## config.mk

```make
export PLATFORM = ihp-sg13g2
export DESIGN_NAME = buzzer_sequencer_flat
export DESIGN_NICKNAME = d
export VERILOG_FILES = /design/src/rtl/buzzer_sequencer_if.sv /design/src/rtl/buzzer_sequencer.sv /design/src/flat_wrapper.sv
export SDC_FILE = /design/constraint.sdc
export NUM_CORES = 1
export LEC_CHECK = 0
export ABC_CLOCK_PERIOD_IN_PS = 2650
export BUFFER_PORTS_ARGS = -buffer_cell sg13g2_buf_1
export CAP_MARGIN = 20
export CELL_PAD_IN_SITES_DETAIL_PLACEMENT = 1
export CELL_PAD_IN_SITES_GLOBAL_PLACEMENT = 1
export CORE_UTILIZATION = 45
export CTS_CLUSTER_SIZE = 5
export DETAILED_ROUTE_END_ITERATION = 12
export GPL_TIMING_DRIVEN = 0
export PLACE_DENSITY = 0.85
export SYNTH_ARGS = -nofsm -noshare
export SYNTH_HDL_FRONTEND = slang
export SYNTH_SLANG_ARGS = --single-unit
export TNS_END_PERCENT = 100
```

## constraint.sdc

```tcl
create_clock -name clk -period 2.65 [get_ports clk]
set_input_delay 0.1325 -clock clk [delete_from_list [all_inputs] [get_ports clk]]
set_output_delay 0.1325 -clock clk [all_outputs]
set_load 0.05 [all_outputs]
```

## src/rtl/buzzer_sequencer_if.sv

```systemverilog
// Register-port bus shared by the CPU side and the Buzzer side of the sequencer.
// A master drives the write/read strobes and addresses; a slave returns registered read data.
interface buzzer_sequencer_if;
    logic [7:0]  addrIn;
    logic [7:0]  addrOut;
    logic [3:0]  sizeDecode;
    logic [31:0] dataIn;
    logic [31:0] dataOut;

    modport master (
        output addrIn,
        output addrOut,
        output sizeDecode,
        output dataIn,
        input  dataOut
    );

    modport slave (
        input  addrIn,
        input  addrOut,
        input  sizeDecode,
        input  dataIn,
        output dataOut
    );
endinterface

```

## src/rtl/buzzer_sequencer.sv

```systemverilog
// Melody sequencer: CPU loads notes and a gap on port cpu, playback drives Buzzer registers on port bz.
// Defining BUZ_SEQ_IRQ_EN adds the irq port, CTRL[6] IRQEN and a sticky STAT[16] done flag.
//
// state   | meaning
// IDLE    | waiting for START with at least one note loaded
// CFG     | write OUTP (output select) to Buzzer
// LD_NOTE | write NOTE of the current entry
// LD_TIME | write TIME (duration) of the current entry
// SETTLE  | two cycles for Buzzer register and readback latency
// PLAY    | poll Buzzer TIME readback until it reaches zero
// GAP     | wait the inter-note gap in ms
// NEXT    | advance, wrap (loop) or finish
module buzzer_sequencer #(
    parameter int DEPTH     = 16,
    parameter int MS_CYCLES = 50000
) (
    input  logic               clk,
    input  logic               rst,
    buzzer_sequencer_if.slave  cpu,
    buzzer_sequencer_if.master bz,
`ifdef BUZ_SEQ_IRQ_EN
    output logic               irq,
`endif
    output logic               busy
);
    localparam int IW  = $clog2(DEPTH);
    localparam int CW  = IW + 1;
    localparam int MSW = (MS_CYCLES > 1) ? $clog2(MS_CYCLES) : 1;
    localparam logic [MSW-1:0] MS_LAST = MSW'(MS_CYCLES - 1);

    typedef enum logic [2:0] {
        IDLE    = 3'd0,
        CFG     = 3'd1,
        LD_NOTE = 3'd2,
        LD_TIME = 3'd3,
        SETTLE  = 3'd4,
        PLAY    = 3'd5,
        GAP     = 3'd6,
        NEXT    = 3'd7
    } state_t;

    state_t          state, state_n;
    logic [3:0]      mem_note [DEPTH];
    logic [15:0]     mem_dur  [DEPTH];
    logic [CW-1:0]   count;
    logic [IW-1:0]   play_idx, play_idx_n;
    logic [15:0]     gap, gap_ms;
    logic [MSW-1:0]  ms_cnt;
    logic            settle_cnt;
    logic            loop_en, overflow;
    logic [1:0]      outsel;
    logic            stop_pend, stop_pend_n;
    logic            bz_wr;
    logic [1:0]      bz_word;
    logic [31:0]     bz_data;
    logic            done_evt;
    logic            irqen_rd, done_rd;
    logic [3:0]      cur_note;
    logic [15:0]     cur_dur;
    logic [31:0]     stat, ctrl_rd;

    logic [1:0] wa, ra;
    logic       wr_any, ctrl_wr, gap_wr, push_req, start_req, stop_req, clear_req;
    logic       full, empty;

    assign wa        = cpu.addrIn[1:0];
    assign ra        = cpu.addrOut[1:0];
    assign wr_any    = (cpu.sizeDecode != 4'h0);
    assign ctrl_wr   = wr_any && (wa == 2'd0) && cpu.sizeDecode[0];
    assign gap_wr    = wr_any && (wa == 2'd2);
    assign push_req  = (wa == 2'd1) && (cpu.sizeDecode == 4'hF);
    assign stop_req  = ctrl_wr && cpu.dataIn[1];
    assign start_req = ctrl_wr && cpu.dataIn[0] && !cpu.dataIn[1];
    assign clear_req = ctrl_wr && cpu.dataIn[3] && (state == IDLE);
    assign full      = (count == CW'(DEPTH));
    assign empty     = (count == '0);
    assign busy      = (state != IDLE);
    assign cur_note  = mem_note[play_idx];
    assign cur_dur   = mem_dur[play_idx];

    always_ff @(posedge clk) begin
        if (rst) begin
            state      <= IDLE;
            play_idx   <= '0;
            stop_pend  <= 1'b0;
            count      <= '0;
            overflow   <= 1'b0;
            gap        <= '0;
            loop_en    <= 1'b0;
            outsel     <= 2'b00;
            gap_ms     <= '0;
            ms_cnt     <= '0;
            settle_cnt <= 1'b0;
        end else begin
            state     <= state_n;
            play_idx  <= play_idx_n;
            stop_pend <= stop_pend_n;
            if (clear_req) begin
                count    <= '0;
                overflow <= 1'b0;
            end else if (push_req) begin
                if (full) overflow <= 1'b1;
                else      count    <= count + 1'b1;
            end
            if (ctrl_wr) begin
                loop_en <= cpu.dataIn[2];
                outsel  <= cpu.dataIn[5:4];
            end
            if (gap_wr && cpu.sizeDecode[0]) gap[7:0]  <= cpu.dataIn[7:0];
            if (gap_wr && cpu.sizeDecode[1]) gap[15:8] <= cpu.dataIn[15:8];
            // Gap timer reloads while outside GAP so it is armed on entry.
            if (state != GAP) begin
                gap_ms <= gap;
                ms_cnt <= MS_LAST;
            end else if (gap_ms != 16'd0) begin
                if (ms_cnt == '0) begin
                    gap_ms <= gap_ms - 1'b1;
                    ms_cnt <= MS_LAST;
                end else begin
                    ms_cnt <= ms_cnt - 1'b1;
                end
            end
            if (state != SETTLE) settle_cnt <= 1'b1;
            else                 settle_cnt <= 1'b0;
        end
    end

    always_ff @(posedge clk) begin
        if (!rst && push_req && !full) begin
            mem_note[count[IW-1:0]] <= cpu.dataIn[3:0];
            mem_dur[count[IW-1:0]]  <= cpu.dataIn[31:16];
        end
    end

    always_comb begin
        state_n     = state;
        play_idx_n  = play_idx;
        stop_pend_n = stop_pend;
        bz_wr       = 1'b0;
        bz_word     = 2'd0;
        bz_data     = 32'd0;
        done_evt    = 1'b0;
        if (stop_pend) begin
            bz_wr       = 1'b1;
            bz_word     = 2'd1;
            stop_pend_n = 1'b0;
            state_n     = IDLE;
        end else if (stop_req && (state != IDLE)) begin
            stop_pend_n = 1'b1;
        end else begin
            case (state)
                IDLE: begin
                    if (start_req && !empty && !clear_req) begin
                        state_n    = CFG;
                        play_idx_n = '0;
                    end
                end
                CFG: begin
                    bz_wr   = 1'b1;
                    bz_word = 2'd2;
                    bz_data = {30'd0, outsel};
                    state_n = LD_NOTE;
                end
                LD_NOTE: begin
                    bz_wr   = 1'b1;
                    bz_word = 2'd0;
                    bz_data = {28'd0, cur_note};
                    state_n = (cur_dur == 16'd0) ? GAP : LD_TIME;
                end
                LD_TIME: begin
                    bz_wr   = 1'b1;
                    bz_word = 2'd1;
                    bz_data = {16'd0, cur_dur};
                    state_n = SETTLE;
                end
                SETTLE: if (!settle_cnt) state_n = PLAY;
                PLAY:   if (bz.dataOut == 32'd0) state_n = GAP;
                GAP:    if (gap_ms == 16'd0) state_n = NEXT;
                NEXT: begin
                    if (({1'b0, play_idx} + 1'b1) < count) begin
                        play_idx_n = play_idx + 1'b1;
                        state_n    = LD_NOTE;
                    end else if (loop_en) begin
                        play_idx_n = '0;
                        state_n    = LD_NOTE;
                    end else begin
                        state_n  = IDLE;
                        done_evt = 1'b1;
                    end
                end
                default: state_n = IDLE;
            endcase
        end
    end

    assign bz.sizeDecode = bz_wr ? 4'hF : 4'h0;
    assign bz.addrIn     = {6'd0, bz_word};
    assign bz.dataIn     = bz_data;
    assign bz.addrOut    = 8'd1;

    always_comb begin
        stat        = '0;
        stat[0]     = busy;
        stat[1]     = empty;
        stat[2]     = full;
        stat[3]     = overflow;
        stat[8:4]   = 5'(count);
        stat[12:9]  = 4'(play_idx);
        stat[15:13] = state;
        stat[16]    = done_rd;
    end

    assign ctrl_rd = {25'd0, irqen_rd, outsel, 1'b0, loop_en, 2'b00};

    always_ff @(posedge clk) begin
        if (rst) begin
            cpu.dataOut <= '0;
        end else begin
            case (ra)
                2'd0:    cpu.dataOut <= ctrl_rd;
                2'd2:    cpu.dataOut <= {16'd0, gap};
                2'd3:    cpu.dataOut <= stat;
                default: cpu.dataOut <= '0;
            endcase
        end
    end

`ifdef BUZ_SEQ_IRQ_EN
    logic irqen, done;
    logic stat_wr;

    assign stat_wr = (wa == 2'd3) && cpu.sizeDecode[2] && cpu.dataIn[16];

    always_ff @(posedge clk) begin
        if (rst) begin
            irqen <= 1'b0;
            done  <= 1'b0;
            irq   <= 1'b0;
        end else begin
            irq <= done_evt && irqen;
            if (ctrl_wr) irqen <= cpu.dataIn[6];
            if (done_evt)     done <= 1'b1;
            else if (stat_wr) done <= 1'b0;
        end
    end

    assign irqen_rd = irqen;
    assign done_rd  = done;

    logic unused_bits;
    assign unused_bits = ^{cpu.addrIn[7:2], cpu.addrOut[7:2]};
`else
    assign irqen_rd = 1'b0;
    assign done_rd  = 1'b0;

    logic unused_bits;
    assign unused_bits = ^{cpu.addrIn[7:2], cpu.addrOut[7:2], done_evt};
`endif
endmodule

```

## src/flat_wrapper.sv

```systemverilog
// flat-port wrapper written by rule: the top's interface ports become plain ports
module buzzer_sequencer_flat 
#(
    parameter int DEPTH     = 16,
    parameter int MS_CYCLES = 50000
)
  (clk, rst, busy, cpu_addrIn, cpu_addrOut, cpu_sizeDecode, cpu_dataIn, cpu_dataOut, bz_addrIn, bz_addrOut, bz_sizeDecode, bz_dataIn, bz_dataOut);
  buzzer_sequencer_if cpu_i ();
  buzzer_sequencer_if bz_i ();
  input  logic clk;
  input  logic rst;
  output logic busy;
  input wire logic [$bits(cpu_i.addrIn)-1:0] cpu_addrIn;
  input wire logic [$bits(cpu_i.addrOut)-1:0] cpu_addrOut;
  input wire logic [$bits(cpu_i.sizeDecode)-1:0] cpu_sizeDecode;
  input wire logic [$bits(cpu_i.dataIn)-1:0] cpu_dataIn;
  output wire logic [$bits(cpu_i.dataOut)-1:0] cpu_dataOut;
  output wire logic [$bits(bz_i.addrIn)-1:0] bz_addrIn;
  output wire logic [$bits(bz_i.addrOut)-1:0] bz_addrOut;
  output wire logic [$bits(bz_i.sizeDecode)-1:0] bz_sizeDecode;
  output wire logic [$bits(bz_i.dataIn)-1:0] bz_dataIn;
  input wire logic [$bits(bz_i.dataOut)-1:0] bz_dataOut;
  assign cpu_i.addrIn = cpu_addrIn;
  assign cpu_i.addrOut = cpu_addrOut;
  assign cpu_i.sizeDecode = cpu_sizeDecode;
  assign cpu_i.dataIn = cpu_dataIn;
  assign cpu_dataOut = cpu_i.dataOut;
  assign bz_addrIn = bz_i.addrIn;
  assign bz_addrOut = bz_i.addrOut;
  assign bz_sizeDecode = bz_i.sizeDecode;
  assign bz_dataIn = bz_i.dataIn;
  assign bz_i.dataOut = bz_dataOut;
  buzzer_sequencer #(.DEPTH(DEPTH), .MS_CYCLES(MS_CYCLES)) u_core (.clk(clk), .rst(rst), .cpu(cpu_i), .bz(bz_i), .busy(busy));
endmodule
```

==> impl_metrics.csv <==
group,metric,value,unit
status,status,"complete, but fails checks",
status,violations,"fanout limit",
sta,skew,0.01574,ns
floorplanning,core-area,78680,um^2
power,leakagePower,2169,nW
cts,clk_path_buf_depth,3,
critical_path,start_kind,"register",
critical_path,cpMaxStageDelayCell,"mux4_1",
cts,cts_root_buf,"buf_16",
critical_path,cp_top_family,"buffers and inverters",
synth,ys_seq_elements,406,
layout,drive_gt1_frac,0.1032,
route,totalWireLength,89720,um
route,route.detailed.drc,0,
power,combPwrFrac,0.050,
power,power_frac_seq,0.470,
route,wl_per_cell,38.74,um
floorplanning,io_pins,171,
route,vias,14332,
synth,synth_cells,1545,
route,wl_metal4,3320,um
sta,period_minus_slack,2.501,ns
power,internal_power,14.92,mW
cts,cts.sinks,406,
synth,syn_area_per_cell,23.12,um^2
sta,setup_violations,0,
power,pwr-share-clk,0.480,
power,vdd_ir_drop_max,12.71,mV
critical_path,crit_arrival,2.37,ns
critical_path,end_kind,"output pin",
grt,antenna_found_initial,0,
floorplanning,start_util,0.4539,
route,ant_nets,0,
floorplanning,row_count,74,
critical_path,critPathMaxStageDelay,0.28,ns
place,post-dp-hpwl,64050,um
sta,hold_viol_final,0,
layout,regArea,19890,um^2
floorplanning,dieWidth,316.7,um
sta,worstMarginPinSlew,0.4761,ns
critical_path,path_class,"register to output pin",
cts,clk_pin_slew,0.02,ns
critical_path,crit_required,2.52,ns
layout,multiInputGateArea,13720,um^2
place,io_buffer_count,89,
critical_path,crit_buf_inv,8,
sta,fin_ws,0.1492,ns
min_path,hold_path.class,"input port to register",
sta,drv_fanout,1,
layout,fillers,4578,
sta,relSlewSlack,0.8101,
layout,antenna-diode-count,0,
cts,insertion_delay,0.33,ns
floorplanning,die_y,316.7,um
power,p_sw_frac,0.1708,
synth,yosysWarnings,1,
route,firstDrtPassIters,5,
critical_path,path_max_fanout,8,
route,first_iter_violations,848,
layout,syn2layout_area_growth,28.63,%
critical_path,crit_chain,"buf_4, buf_4, buf_4, buf_4, buf_8, buf_4, buf_8, mux4_1, mux4_1, a22oi_1, nor2b_1, buf_1",
grt,grt_pass1_wl,129800,um
sta,drv_slew,0,
route,route.metal3.wl,36420,um
layout,nNetsFinal,2388,
power,power.density,391.7,nW/um^2
layout,final_util,0.5839,
synth,ys_seq_area_frac,0.5569,
synth,synth_area,35720,um^2
cts,htreeDepth,4,
grt,grt_usage,0.1166,
sta,holdWs,0.04919,ns
synth,synth_flop_cell,"dfrbpq_1",
floorplanning,tap_cells,0,
layout,final_common_cell,"tiehi",
route,metal2_length,49980,um
power,power_switching,3.073,mW
sta,rsz0062_at_grt,"no",
layout,mostFrequentLayoutCells,"tiehi (407), dfrbpq_1 (406), mux2_1 (322)",
sta,clock.fmax,399.9,MHz
grt,grt_max_degree,17,
place,place_congestion,0.4629,
synth,ys_types,39,
cts,cts_tree,"done",
grt,grt_pass1_vias,15175,
sta,tns,0,ns
grt,grt_overflow,0,
route,viasPerCell,6.188,
job,max-cap-violations,0,
sta,min_period_over_period,0.9437,
floorplanning,dieArea,100300,um^2
cts,cts_setup_buffers,0,
cts,numCtsBuffers,99,
place,preCtsSetupSlack,-0.5596,ns
critical_path,crit_top_cell,"buf_4",
power by group through the flow:
stage,sequential [mW],combinational (mW),clock [mW]
final,8.45,0.906,8.64
after global routing,8.45,0.981,8.90
after CTS,8.45,0.871,8.62
after detailed placement,8.51,0.846,0
after global placement,8.51,0.805,0
after floorplan,8.51,0.626,0
final cells by class:
class	instances	area share
buffer	228	0.04471
timing repair buffer	206	0.03839
clock buffer	114	0.1121
inverter	14	0.001777
sequential	406	0.4329
clock inverter	1	0.0001185
multi-input combinational	895	0.2986
tie	452	0.07140
synth_stat cells, drive strengths merged (4+ instances only):
cell	count	area (um^2)
nor2	46	337.5
nand4	8	87.09
nor2b	30	272.2
a21oi	78	713.1
nand3	13	117.9
mux4	85	3239
nor4	21	272.2
nand2b	21	206.8
and2	13	117.9
nor3	13	139.7
xor2	11	159.7
nand2	110	798.3
inv	14	81.65
buf	228	2047
a21o	7	88.91
o21ai	49	444.5
or2	6	54.43
nand3b	4	50.80
dfrbpq	406	19890
a22oi	25	271.2
xnor2	22	319.3
mux2	322	5842
worst register-to-register path, stage delays in order, from the launching register on:
cell	delay, ns
dfrbpq_1	0.20
buf_2	0.15
buf_4	0.14
buf_2	0.17
nor2_1	0.06
buf_2	0.11
buf_1	0.25
a22oi_1	0.20
nand4_1	0.31
nor4_1	0.21
nand4_1	0.24
nand2b_2	0.08
o21ai_1	0.07
a221oi_1	0.14
logic make-up (layout without fill, tap and decap cells):
family | after synthesis | in the layout | share of synthesized area
compound gates | 161 | 161 | 0.04331
xor+xnor | 33 | 33 | 0.01341
buf+inv | 242 | 563 | 0.05959
flops | 406 | 406 | 0.5569
mux | 407 | 407 | 0.2543
other cells | 2 | 452 | 0.0004064
simple gates | 294 | 294 | 0.07214
path summary, 6_finish.rpt:
check | startpoint | endpoint | slack [ns] | depth (start not counted)
hold / removal | cpu_dataIn[1] | u_core.gap[1] | 0.05 | 3
setup reg to reg | register | u_core.state[2] | 0.17 | 13
hold reg to reg | u_core.mem_note[14][1] | u_core.mem_note[14][1] | 0.29 | 2
setup / recovery | register | bz_dataIn[1] | 0.15 | 12
layer usage:
layer,track usage,share of wire,up-vias
Metal1,-,-,6928
Metal2,0.3075,0.56,7032
Metal3,0.1673,0.41,372
Metal4,0.005626,0.037,0
Metal5,0,0,-
metrics by stage:
step | area (um^2) | power [mW] | std cells
after floorplan | 38980 | 9.132 | 1995
after CTS | 45860 | 17.94 | 2316
final | 45940 | 18.00 | 2316
after detailed placement | 40380 | 9.356 | 2187
after global placement | 39630 | 9.311 | 2084
after global routing | 45940 | 18.33 | 2316
what timing repair did:
item,in CTS,in global routing
pin swaps,0,1
hold endpoints to repair,16,0
endpoints found under the setup margin,14,12
gates resized for setup,29,18
hold buffers,14,0
gates cloned,0,0
flip-flops by register name, summed over array words and instances (netlist names), 2 cells and up, named ones only:
name	flops
u_core.count	5
u_core.cpu.dataOut	16
u_core.gap	16
u_core.gap_ms	16
u_core.mem_dur	256
u_core.mem_note	64
u_core.ms_cnt	16
u_core.outsel	2
u_core.play_idx	4
u_core.state	3
Power figures use the tool's default switching activity.
